File: src/rtl/uart_tx_fifo.sv
// uart_tx_fifo: circular byte FIFO in front of uart_tx. Bytes are issued one
// at a time with a one-cycle din_rdy pulse; the next issue waits for tx_done.
module uart_tx_fifo #(
   parameter int ADDR_W = 4
) (
   input  logic              clk,
   input  logic              reset,
   input  logic              wr_en,
   input  logic [7:0]        wr_data,
   input  logic              clr_ovf,
   input  logic              tx_done,
   output logic              din_rdy,
   output logic [7:0]        din_byte,
   output logic              full,
   output logic              empty,
   output logic [ADDR_W:0]   count,
   output logic              overflow,
   output logic              busy
);

   localparam int                DEPTH   = 1 << ADDR_W;
   localparam logic [ADDR_W:0]   DEPTH_C = (ADDR_W + 1)'(DEPTH);

   typedef enum logic [1:0] {
      ST_IDLE,
      ST_BUSY,
      ST_GAP
   } state_e;

   state_e              state_q, state_d;
   logic [7:0]          mem_q [DEPTH];
   logic [ADDR_W-1:0]   wr_ptr_q, wr_ptr_d;
   logic [ADDR_W-1:0]   rd_ptr_q, rd_ptr_d;
   logic [ADDR_W:0]     count_q, count_d;
   logic                din_rdy_q, din_rdy_d;
   logic [7:0]          din_byte_q, din_byte_d;
   logic                overflow_q, overflow_d;
   logic                pop, push, drop;

   assign full  = (count_q == DEPTH_C);
   assign empty = (count_q == '0);

   // A pop frees a slot on the same edge, so a push at full is legal then.
   assign pop  = (state_q == ST_IDLE) && !empty;
   assign push = wr_en && (!full || pop);
   assign drop = wr_en && !push;

   // NOTE: every output of a combinational block gets a default first, so no path leaves it unassigned and infers a latch.
   always_comb begin
      state_d    = state_q;
      din_rdy_d  = 1'b0;
      din_byte_d = din_byte_q;
      rd_ptr_d   = rd_ptr_q;
      case (state_q)
         ST_IDLE: begin
            if (pop) begin
               din_byte_d = mem_q[rd_ptr_q];
               rd_ptr_d   = rd_ptr_q + 1'b1;
               din_rdy_d  = 1'b1;
               state_d    = ST_BUSY;
            end
         end
         ST_BUSY: begin
            if (tx_done) state_d = ST_GAP;
         end
         ST_GAP:  state_d = ST_IDLE;
         default: state_d = ST_IDLE;
      endcase
   end

   always_comb begin
      wr_ptr_d = push ? wr_ptr_q + 1'b1 : wr_ptr_q;
      count_d  = count_q;
      if (push && !pop)      count_d = count_q + 1'b1;
      else if (pop && !push) count_d = count_q - 1'b1;
      overflow_d = overflow_q;
      if (drop)         overflow_d = 1'b1;
      else if (clr_ovf) overflow_d = 1'b0;
   end

   // NOTE: sequential state uses non-blocking assignments so every register samples pre-edge values.
   always_ff @(posedge clk) begin
      if (!reset) begin
         state_q    <= ST_IDLE;
         wr_ptr_q   <= '0;
         rd_ptr_q   <= '0;
         count_q    <= '0;
         din_rdy_q  <= 1'b0;
         din_byte_q <= 8'h00;
         overflow_q <= 1'b0;
      end else begin
         state_q    <= state_d;
         wr_ptr_q   <= wr_ptr_d;
         rd_ptr_q   <= rd_ptr_d;
         count_q    <= count_d;
         din_rdy_q  <= din_rdy_d;
         din_byte_q <= din_byte_d;
         overflow_q <= overflow_d;
      end
   end

   // NOTE: storage is deliberately not reset; count gates every read, so stale entries are never observed.
   always_ff @(posedge clk) begin
      if (push) mem_q[wr_ptr_q] <= wr_data;
   end

   assign din_rdy  = din_rdy_q;
   assign din_byte = din_byte_q;
   assign count    = count_q;
   assign overflow = overflow_q;
   assign busy     = (state_q != ST_IDLE) | ~empty;

endmodule

File: config.mk
export PLATFORM = ihp-sg13g2
export DESIGN_NAME = uart_tx_fifo
export DESIGN_NICKNAME = d
export VERILOG_FILES = /design/src/rtl/uart_tx_fifo.sv
export SDC_FILE = /design/constraint.sdc
export NUM_CORES = 1
export LEC_CHECK = 0
export BUFFER_PORTS_ARGS = -buffer_cell sg13g2_buf_4
export CAP_MARGIN = 20
export CORE_MARGIN = 22
export CORE_UTILIZATION = 27
export DETAILED_ROUTE_END_ITERATION = 10
export GPL_TIMING_DRIVEN = 0
export PLACE_DENSITY_LB_ADDON = 0.2
export SYNTH_ARGS = -nofsm -noshare
export SYNTH_HDL_FRONTEND = slang
export SYNTH_SLANG_ARGS = --single-unit
File: constraint.sdc
create_clock -name clk -period 1.49 [get_ports clk]
set_input_delay 0.149 -clock clk [delete_from_list [all_inputs] [get_ports clk]]
set_output_delay 0.149 -clock clk [all_outputs]
set_load 0.03 [all_outputs]
==> qor.txt, run 1 <==
outcome = finished, violations left
failing checks = fanout limit
share of layout cells above drive strength 1 = 14.25%
die span in y = 263.2 µm
final hold vios = 0
Critical R2R Launch = count[1]
LEAKAGE = 2039 nW
Avg Synthesized Cell Area = 25.89 µm²
Synth area leader = dfrbpq_1
initial antenna violation count = 0
max-fanout violation count = 1
largest family of logic cells by synthesized area = multiplexers
vias in the first global route = 4834
reg-to-reg critical path endpoint = mem_q[13][6]
CTS max path bufs = 3
worst skew pair latency = 0.37 ns
flop2flop setup slack = 0.08 ns
Worst VDD drop = 0.009137 V
# rows = 57
HPWL Detailed = 18450 µm
endpoint class of the critical path = flop
Worst setup SP type = flop
simple-gate portion of the synthesized area = 5.777%
power density cells = 815.3 mW/mm²
Synth cell types = 28
final worst setup slack = 0.07610 ns
clk slew on worst S/H paths = 0.03 ns
initial drt markers = 148
worst hold start = clr_ovf
Final Instance Area = 0.01637 mm²
Synthesis Warnings = 1
die footprint = 0.06927 mm²
Port Buf Inserts = 21
fmax = 707.3 MHz
Cell Area, Synth = 0.01297 mm²
Compound-Gate Fraction of Synth Area = 1.160%
top cell type's share of synthesized area = 57.78%
hold path depth = 4
commonest non-fill, non-tap cells in the layout = tiehi, dfrbpq_1, mux2_1
Cells after Synth = 501
commonest non-fill, non-tap cell in the layout = tiehi
WP data arrival = 1.66 ns
R2R depth = 7
GP Congestion = 0.4786
Tot Pwr = 13.34 mW
via count of the routed design = 4378
Routed WL = 26780 µm
Post-DRT Antenna Nets = 0
wire per inst = 35.32 µm
max_slew headroom = 84.45%
CTS tree = built
Final period util = 94.89%
Nets = 766
ANT cells = 0
top post-synthesis cells by area = dfrbpq_1, mux2_1, mux4_1
xor-xnor portion of the synthesized cell area = 1.343%
grt total ovfl = 0
CTS Root Cell = buf_8
total clock sinks = 153
largest net degree at the start of global routing = 17
I/O pin cnt = 31
number of cells after detailed placement = 696
DRC Markers = 0
Die Width = 263.2 µm
core area = 0.04716 mm²
Finish-stage setup viols = 0
post-layout min period = 1.414 ns
Via-to-Cell Ratio = 5.776
worst-margin pin slew = 0.3898 ns
pre-CTS setup slack = -0.4602 ns
drt first pass iters = 4
maxcap violations = 0
TAP cells = 0
TritonCTS Buffers = 49
critical path type = flop to flop
first-pass GRT wire length = 39110 µm
post-route insts no fill = 758
Synth-to-Final Area Change = 26.19%
sequential area share after synthesis = 57.78%
Initial Util = 27.50%
gr usage total = 5.223%
Slew Viols, Final = 0
multiplexer area fraction after synthesis = 29.79%
Placed Area = 0.01454 mm²
Synth Flop Type = dfrbpq_1
Seq cells post-synth = 153
H-Tree Depth = 5
worst hold endpoint = overflow
critical path peak fanout = 8
Min-Delay Path Class = primary input to flop
CP required = 1.73 ns
Fin Clk Skew = 0.006479 ns
flip-flops by register name (all words and copies together), names as in the netlist:
register  flops
count         5
din_byte      8
din_rdy       1
mem_q       128
overflow      1
rd_ptr_q      4
state_q       2
wr_ptr_q      4
synth_stat cells (all sizes together), types with 4 or more instances:
library cell,instances
nor2,19
mux2,129
buf,56
nand2b,4
nor3,7
xnor2,4
dfrbpq,153
mux4,40
xor2,8
nand2,30
nand4,5
nand3,8
a21oi,10
inv,6
and2,6
routing by layer:
| metal | up-vias | GRT usage (%) | share of wire (%) | routed length (µm) |
|---|---|---|---|---|
| Metal1 | 2317 | - | - | - |
| Metal2 | 2028 | 11.85 | 50 | 13450 |
| Metal3 | 33 | 9.278 | 48 | 12980 |
| Metal4 | 0 | 0 | 1.3 | 344 |
| Metal5 | - | 0 | 0 | 0 |
per-stage QoR:
stage	utilization, %	setup TNS [ns]	hold slack, ns
4_1_cts	34.49	0	0.006704
6_report	34.71	0	0.03213
5_1_grt	34.71	-0.1066	0.02450
3_3_place_gp	30.49	-1.860	0.2948
3_5_place_dp	30.83	-7.768	0.3026
2_1_floorplan	-	0	0.2355
worst max-delay path by stage:
stage,startpoint,end,slack (ns),cells past startpoint
after floorplan,count[0],mem_q[12][0],0.16,8
after detailed placement,rd_ptr_q[1],din_byte[1],-0.46,7
after global routing,count[3],mem_q[13][4],-0.02,7
after global placement,rd_ptr_q[2],din_byte[1],-0.21,6
final,count[1],mem_q[13][6],0.08,7
after CTS,rd_ptr_q[2],din_byte[1],0.0001,6
final cells by class:
class	instances	area [µm²]
multi-input combinational	285	4966
clock inverter	7	38.10
fill	2902	30790
buffer	55	611.5
clock buffer	49	1504
sequential	153	7497
timing repair buffer	50	607.8
tie	153	1110
inverter	6	32.66
cell families (layout without fill, tap and decap cells):
| family | count (synthesis) | count (layout) |
|---|---|---|
| other | 1 | 153 |
| DFF | 153 | 153 |
| and+or+nand+nor | 88 | 88 |
| AOI/OAI and AO/OA | 16 | 16 |
| muxes | 169 | 169 |
| xor gates and xnor gates | 12 | 12 |
| buffers and inverters | 62 | 167 |
timing repair:
item | 4_1_cts | 5_1_grt
hold endpoints to repair | 4 | 0
setup buffers | 2 | 3
setup endpoints to repair | 105 | 112
hold buffers | 2 | 0
cloned | 0 | 0
pin swaps | 2 | 2
resized for setup | 31 | 12
power by group:
part / switching [mW] / internal [mW] / total [mW]
Combinational: 1.06 / 1.28 / 2.34
Clock: 1.42 / 3.19 / 4.61
Sequential: 0.181 / 6.22 / 6.40
Total: 2.66 / 10.7 / 13.3
critical path: stages (launching register included):
cell	delay (ns)
dfrbpq_1	0.23
nor4_2	0.23
nand3_1	0.19
buf_1	0.14
and3_1	0.14
nand4_1	0.09
buf_8	0.12
mux2_1	0.17
Note: power is estimated with default switching activity, not from simulation.
==> run 2: changes to the inputs <==
--- a/config.mk
+++ b/config.mk
@@ -7,6 +7,8 @@
 export LEC_CHECK = 0
 export BUFFER_PORTS_ARGS = -buffer_cell sg13g2_buf_4
 export CAP_MARGIN = 20
+export CELL_PAD_IN_SITES_DETAIL_PLACEMENT = 0
+export CELL_PAD_IN_SITES_GLOBAL_PLACEMENT = 1
 export CORE_MARGIN = 22
 export CORE_UTILIZATION = 27
 export DETAILED_ROUTE_END_ITERATION = 10
==> constraint.sdc (replaced) <==
create_clock -name clk -period 1.35 [get_ports clk]
set_input_delay 0.135 -clock clk [delete_from_list [all_inputs] [get_ports clk]]
set_output_delay 0.135 -clock clk [all_outputs]
set_load 0.03 [all_outputs]
==> run 2 against run 1 <==
The run ends with fanout limit, setup timing unresolved. Sequential cell count is the same. Setup slack worse by 0.089 ns. Die area stayed put. Global-route usage grew 0.13 points. Cell count grew 2.5%. Clock-buffer cell count is the same. Combinational power is 20% higher. Wire length is 1.8% higher. Design area grew 3.0%. Critical path type unchanged. Largest cell class unchanged.
==> qor.txt, run 2 (synthesized netlist as in run 1, its figures left out) <==
Routed WL = 27270 µm (was 26780 µm)
GR Layer Usage Metal3 = 9.077% (was 9.278%)
setup TNS = -0.03460 ns (was 0 ns)
post-layout min period = 1.363 ns (was 1.414 ns)
share of layout cells above drive strength 1 = 17.76% (was 14.25%)
max-fanout violation count = 1 (unchanged)
# rows = 57 (unchanged)
Worst setup SP type = flop (unchanged)
worst hold endpoint = mem_q[2][7] (was overflow)
H-Tree Depth = 5 (unchanged)
first-pass GRT wire length = 39810 µm (was 39110 µm)
pre-CTS setup slack = -0.5578 ns (was -0.4602 ns)
worst-margin pin slew = 0.3720 ns (was 0.3898 ns)
die span in y = 263.2 µm (unchanged)
CTS Root Cell = buf_8 (unchanged)
TAP cells = 0 (unchanged)
maxcap violations = 0 (unchanged)
outcome = finished, violations left (unchanged)
Finish-stage setup viols = 4 (was 0)
number of cells after detailed placement = 696 (unchanged)
ANT cells = 0 (unchanged)
WP data arrival = 1.61 ns (was 1.66 ns)
multi-input logic area = 0.005017 mm² (was 0.004966 mm²)
core area = 0.04716 mm² (unchanged)
max_slew headroom = 85.17% (was 84.45%)
failing checks = fanout limit, setup timing (was fanout limit)
Reg area = 0.007508 mm² (was 0.007497 mm²)
CP peak stage delay = 0.19 ns (was 0.23 ns)
clk slew on worst S/H paths = 0.03 ns (about the same)
RSZ-0062 raised after global routing = true
Critical R2R Launch = state_q[0] (was count[1])
vias in the first global route = 4880 (was 4834)
final hold vios = 0 (unchanged)
Slew Viols, Final = 0 (unchanged)
Min-Delay Path Class = primary input to flop (unchanged)
largest net degree at the start of global routing = 17 (unchanged)
Nets = 785 (was 766)
Worst VDD drop = 0.01116 V (was 0.009137 V)
die footprint = 0.06927 mm² (unchanged)
post-route insts no fill = 777 (was 758)
Reg with most FFs = mem_q (unchanged)
HPWL Detailed = 18870 µm (was 18450 µm)
commonest non-fill, non-tap cells in the layout = tiehi, dfrbpq_1, mux2_1 (unchanged)
via count of the routed design = 4390 (was 4378)
LEAKAGE = 2010 nW (was 2039 nW)
Via-to-Cell Ratio = 5.650 (was 5.776)
TritonCTS Buffers = 49 (unchanged)
Metal3 routed WL = 12630 µm (was 12980 µm)
CP required = 1.60 ns (was 1.73 ns)
power density cells = 887.3 mW/mm² (was 815.3 mW/mm²)
Port Buf Inserts = 21 (unchanged)
Initial Util = 27.50% (unchanged)
Metal2 GRT Util = 12.68% (was 11.85%)
final-layout fill cell count = 2938 (was 2902)
GRT busiest layer = Metal2 (unchanged)
Die Width = 263.2 µm (unchanged)
Routed Metal2 length = 14410 µm (was 13450 µm)
max reg flops = 128 (unchanged)
commonest non-fill, non-tap cell in the layout = tiehi (unchanged)
Synth-to-Final Area Change = 29.96% (was 26.19%)
Metal4 wire len = 232 µm (was 344 µm)
R2R depth = 9 (was 7)
fmax = 733.7 MHz (was 707.3 MHz)
worst hold start = wr_data[7] (was clr_ovf)
Post-DRT Antenna Nets = 0 (unchanged)
grt total ovfl = 0 (unchanged)
GR Util Metal4 = 0% (unchanged)
worst skew pair latency = 0.38 ns (was 0.37 ns)
CTS max path bufs = 3 (unchanged)
drt first pass iters = 4 (unchanged)
post-layout util = 35.75% (was 34.71%)
critical path's slowest cell = dfrbpq_2 (was dfrbpq_1)
CP startpoint = state_q[0] (was count[1])
endpoint class of the critical path = flop (unchanged)
Worst path most repeated cell = buf_2
reg-to-reg critical path endpoint = mem_q[15][2] (was mem_q[13][6])
crit path cell chain = or2_2 -> nand3_1 -> buf_2 -> nand3_1 -> buf_2 -> buf_2 -> nor3_2 -> buf_8 -> mux2_1 (was nor4_2 -> nand3_1 -> buf_1 -> and3_1 -> nand4_1 -> buf_8 -> mux2_1)
hold path depth = 2 (was 4)
I/O pin cnt = 31 (unchanged)
GP Congestion = 0.4805 (was 0.4786)
initial drt markers = 99 (was 148)
gr usage total = 5.349% (was 5.223%)
Final period util = 101.0% (was 94.89%)
DRC Markers = 0 (unchanged)
flop2flop setup slack = -0.01 ns (was 0.08 ns)
critical path type = flop to flop (unchanged)
total clock sinks = 153 (unchanged)
critical path peak fanout = 8 (unchanged)
Tot Pwr = 14.96 mW (was 13.34 mW)
wire per inst = 35.10 µm (was 35.32 µm)
Fin Clk Skew = 0.008718 ns (was 0.006479 ns)
CTS tree = built (unchanged)
final worst setup slack = -0.01305 ns (was 0.07610 ns)
initial antenna violation count = 0 (unchanged)
==> run 2: worst max-delay path by stage <==
stage / slack (ns) / end / cells past startpoint
after floorplan: 0.02 / mem_q[12][0] / 8
after global placement: -0.23 / din_byte[1] / 6
after detailed placement: -0.56 / din_byte[4] / 7
after CTS: -0.02 / mem_q[3][4] / 8
after global routing: -0.12 / mem_q[15][2] / 9
final: -0.01 / mem_q[15][2] / 9
==> run 2: what timing repair did <==
item | 4_1_cts | 5_1_grt
pin swaps | 3 | 8
hold buffers | 3 | 0
endpoints found under the hold margin | 6 | 0
gates resized for setup | 62 | 35
setup endpoints to repair | 141 | 140
setup buffers | 12 | 14
==> run 2: layout make-up <==
cell class	instances	area share (%)
multi-input combinational	285	29.76
inverter	6	0.1937
tie	153	6.587
clock inverter	7	0.2260
buffer	53	4.187
timing repair buffer	71	5.586
sequential	153	44.54
clock buffer	49	8.923
==> run 2: metal layers <==
layer	share of wire [%]	up-vias
Metal5	0	-
Metal4	0.85	0
Metal3	46	32
Metal2	53	1992
Metal1	-	2366
==> run 2: where the power goes <==
| group | internal, mW | switching (mW) | total [mW] |
|---|---|---|---|
| clock network | 3.53 | 1.57 | 5.10 |
| logic | 1.56 | 1.24 | 2.80 |
| registers | 6.87 | 0.186 | 7.06 |
| total | 12.0 | 3.00 | 15.0 |
==> run 2: per-stage QoR <==
stage,hold WS (ns),cell area [µm²]
finish,0.04571,16860
global route,0.02370,16860
CTS,0.01800,16530
detailed placement,0.2970,14540
global placement,0.3011,14380
floorplan,0.2215,14070
==> run 2: critical path, delay by kind of cell, from the launching register on <==
family | cells | cell delay [ns]
simple gates | 4 | 0.46
flops | 1 | 0.19
buf+inv | 4 | 0.43
mux | 1 | 0.17
==> run 3: changes to the inputs <==
--- a/config.mk
+++ b/config.mk
@@ -5,13 +5,13 @@
 export SDC_FILE = /design/constraint.sdc
 export NUM_CORES = 1
 export LEC_CHECK = 0
-export BUFFER_PORTS_ARGS = -buffer_cell sg13g2_buf_4
 export CAP_MARGIN = 20
 export CELL_PAD_IN_SITES_DETAIL_PLACEMENT = 0
 export CELL_PAD_IN_SITES_GLOBAL_PLACEMENT = 1
 export CORE_MARGIN = 22
 export CORE_UTILIZATION = 27
 export DETAILED_ROUTE_END_ITERATION = 10
+export DONT_BUFFER_PORTS = 1
 export GPL_TIMING_DRIVEN = 0
 export PLACE_DENSITY_LB_ADDON = 0.2
 export SYNTH_ARGS = -nofsm -noshare
==> run 3 against run 2 <==
The run still ends with fanout limit, setup timing unresolved. Hold slack got worse by 0.0024 ns. Non-clock buffer count shrank 25. Die area stayed put. Largest power group unchanged.
==> qor.txt, run 3 (synthesized netlist as in run 1, its figures left out) <==
outcome = finished, violations left (unchanged)
failing checks = fanout limit, setup timing (unchanged)
HPWL Detailed = 19060 µm (was 18870 µm)
GRT busiest layer = Metal2 (unchanged)
final-layout fill cell count = 2947 (was 2938)
commonest non-fill, non-tap cell in the layout = tiehi (unchanged)
Via-to-Cell Ratio = 5.868 (was 5.650)
number of cells after detailed placement = 675 (was 696)
first-pass GRT wire length = 40330 µm (was 39810 µm)
CP peak stage delay = 0.26 ns (was 0.19 ns)
drt first pass iters = 4 (unchanged)
# rows = 57 (unchanged)
initial antenna violation count = 0 (unchanged)
H-Tree Depth = 5 (unchanged)
Finish-stage setup viols = 43 (was 4)
DRC Markers = 0 (unchanged)
Reg with most FFs = mem_q (unchanged)
Initial Util = 27.50% (unchanged)
share of layout cells above drive strength 1 = 15.96% (was 17.76%)
Final period util = 106.2% (was 101.0%)
Port Buf Inserts = 0 (was 21)
CTS Root Cell = buf_8 (unchanged)
crit path cell chain = or4_1 -> buf_8 -> nor2_2 -> nand2_2 (was or2_2 -> nand3_1 -> buf_2 -> nand3_1 -> buf_2 -> buf_2 -> nor3_2 -> buf_8 -> mux2_1)
post-layout min period = 1.434 ns (was 1.363 ns)
reg-to-reg critical path endpoint = mem_q[14][2] (was mem_q[15][2])
R2R depth = 7 (was 9)
Synth-to-Final Area Change = 27.63% (was 29.96%)
GP Congestion = 0.4795 (was 0.4805)
fmax = 697.5 MHz (was 733.7 MHz)
post-route insts no fill = 752 (was 777)
Slew Viols, Final = 0 (unchanged)
critical path peak fanout = 7 (was 8)
GR Util Metal4 = 0.04391% (was 0%)
CP bufs+invs = 1 (was 4)
CP required = 1.22 ns (was 1.60 ns)
clk slew on worst S/H paths = 0.03 ns (about the same)
Worst setup SP type = flop (unchanged)
max_slew headroom = 84.29% (was 85.17%)
commonest non-fill, non-tap cells in the layout = tiehi, dfrbpq_1, mux2_1 (unchanged)
maxcap violations = 0 (unchanged)
worst skew pair latency = 0.37 ns (was 0.38 ns)
max-fanout violation count = 1 (unchanged)
Fin Clk Skew = 0.008806 ns (was 0.008718 ns)
Metal2 GRT Util = 13.78% (was 12.68%)
critical path type = flop to output pin (was flop to flop)
Crit path max-delay family = simple AND/OR/NAND/NOR gates (unchanged)
Critical Path Stages = 4 (was 9)
final hold vios = 0 (unchanged)
wire per inst = 37.22 µm (was 35.10 µm)
power density cells = 903.3 mW/mm² (was 887.3 mW/mm²)
largest net degree at the start of global routing = 17 (unchanged)
ANT cells = 0 (unchanged)
CP startpoint = count[1] (was state_q[0])
GR Layer Usage Metal3 = 8.615% (was 9.077%)
Final Instance Area = 0.01655 mm² (was 0.01686 mm²)
Critical Path End = busy (was mem_q[15][2])
Min-Delay Path Class = primary input to flop (unchanged)
Post-DRT Antenna Nets = 0 (unchanged)
endpoint class of the critical path = output pin (was flop)
Critical R2R Launch = count[1] (was state_q[0])
TritonCTS Buffers = 49 (unchanged)
WP data arrival = 1.30 ns (was 1.61 ns)
Routed WL = 27990 µm (was 27270 µm)
CTS max path bufs = 3 (unchanged)
multi-input logic area = 0.005024 mm² (was 0.005017 mm²)
Reg area = 0.007506 mm² (was 0.007508 mm²)
pre-CTS setup slack = -0.5984 ns (was -0.5578 ns)
TAP cells = 0 (unchanged)
die span in y = 263.2 µm (unchanged)
grt total ovfl = 0 (unchanged)
total clock sinks = 153 (unchanged)
die footprint = 0.06927 mm² (unchanged)
Die Width = 263.2 µm (unchanged)
core area = 0.04716 mm² (unchanged)
Nets = 760 (was 785)
Worst VDD drop = 0.008379 V (was 0.01116 V)
flop2flop setup slack = -0.07 ns (was -0.01 ns)
Placed Area = 0.01423 mm² (was 0.01454 mm²)
critical path's slowest cell = dfrbpq_2 (unchanged)
gr usage total = 5.472% (was 5.349%)
CTS tree = built (unchanged)
initial drt markers = 169 (was 99)
max reg flops = 128 (unchanged)
final worst setup slack = -0.08376 ns (was -0.01305 ns)
via count of the routed design = 4413 (was 4390)
worst-margin pin slew = 0.3938 ns (was 0.3720 ns)
I/O pin cnt = 31 (unchanged)
vias in the first global route = 4798 (was 4880)
LEAKAGE = 2023 nW (was 2010 nW)
RSZ-0062 raised after global routing = true (unchanged)
-- run 3: per-layer routing --
metal   wire [µm]  part of all wire [%]
Metal2      15140                    54
Metal3      12500                    45
Metal4        351                   1.3
Metal5          0                     0
-- run 3: where the power goes --
group          internal [mW]  switching, mW
combinational           1.52           1.14
sequential              6.87          0.316
clock                   3.53           1.58
total                   11.9           3.03
-- run 3: worst min-delay path by stage --
stage / end / cells after the start / startpoint
finish: mem_q[5][7] / 2 / wr_data[7]
global route: mem_q[7][3] / 2 / wr_data[3]
CTS: mem_q[1][7] / 2 / wr_data[7]
detailed placement: count[4] / 1 / reset
global placement: count[4] / 1 / reset
floorplan: count[4] / 1 / reset
-- run 3: stage by stage --
stage | utilization (%) | TNS, ns | hold slack, ns | total power [mW]
after detailed placement | 30.18 | -41.05 | 0.2242 | 9.498
after global placement | 29.84 | -33.60 | 0.2248 | 9.387
final | 35.10 | -2.349 | 0.04333 | 14.95
after CTS | 34.40 | -0.3967 | 0.02191 | 14.87
after floorplan | - | 0 | 0.2215 | 8.852
after global routing | 35.10 | -9.531 | 0.01516 | 15.50
-- run 3: repair_timing --
| action | in CTS | in global routing |
|---|---|---|
| pin swaps | 6 | 12 |
| hold endpoints to repair | 6 | 0 |
| setup buffers | 8 | 12 |
| gates resized for setup | 65 | 40 |
| hold buffers | 3 | 0 |
| endpoints found under the setup margin | 142 | 139 |
-- run 3: cell type report --
type                       instances  area share [%]
buffer                            54           4.581
clock buffer                      49           9.086
clock inverter                     7          0.2302
inverter                           6          0.1973
multi-input combinational        285           30.35
sequential                       153           45.34
tie                              153           6.708
timing repair buffer              45           3.507
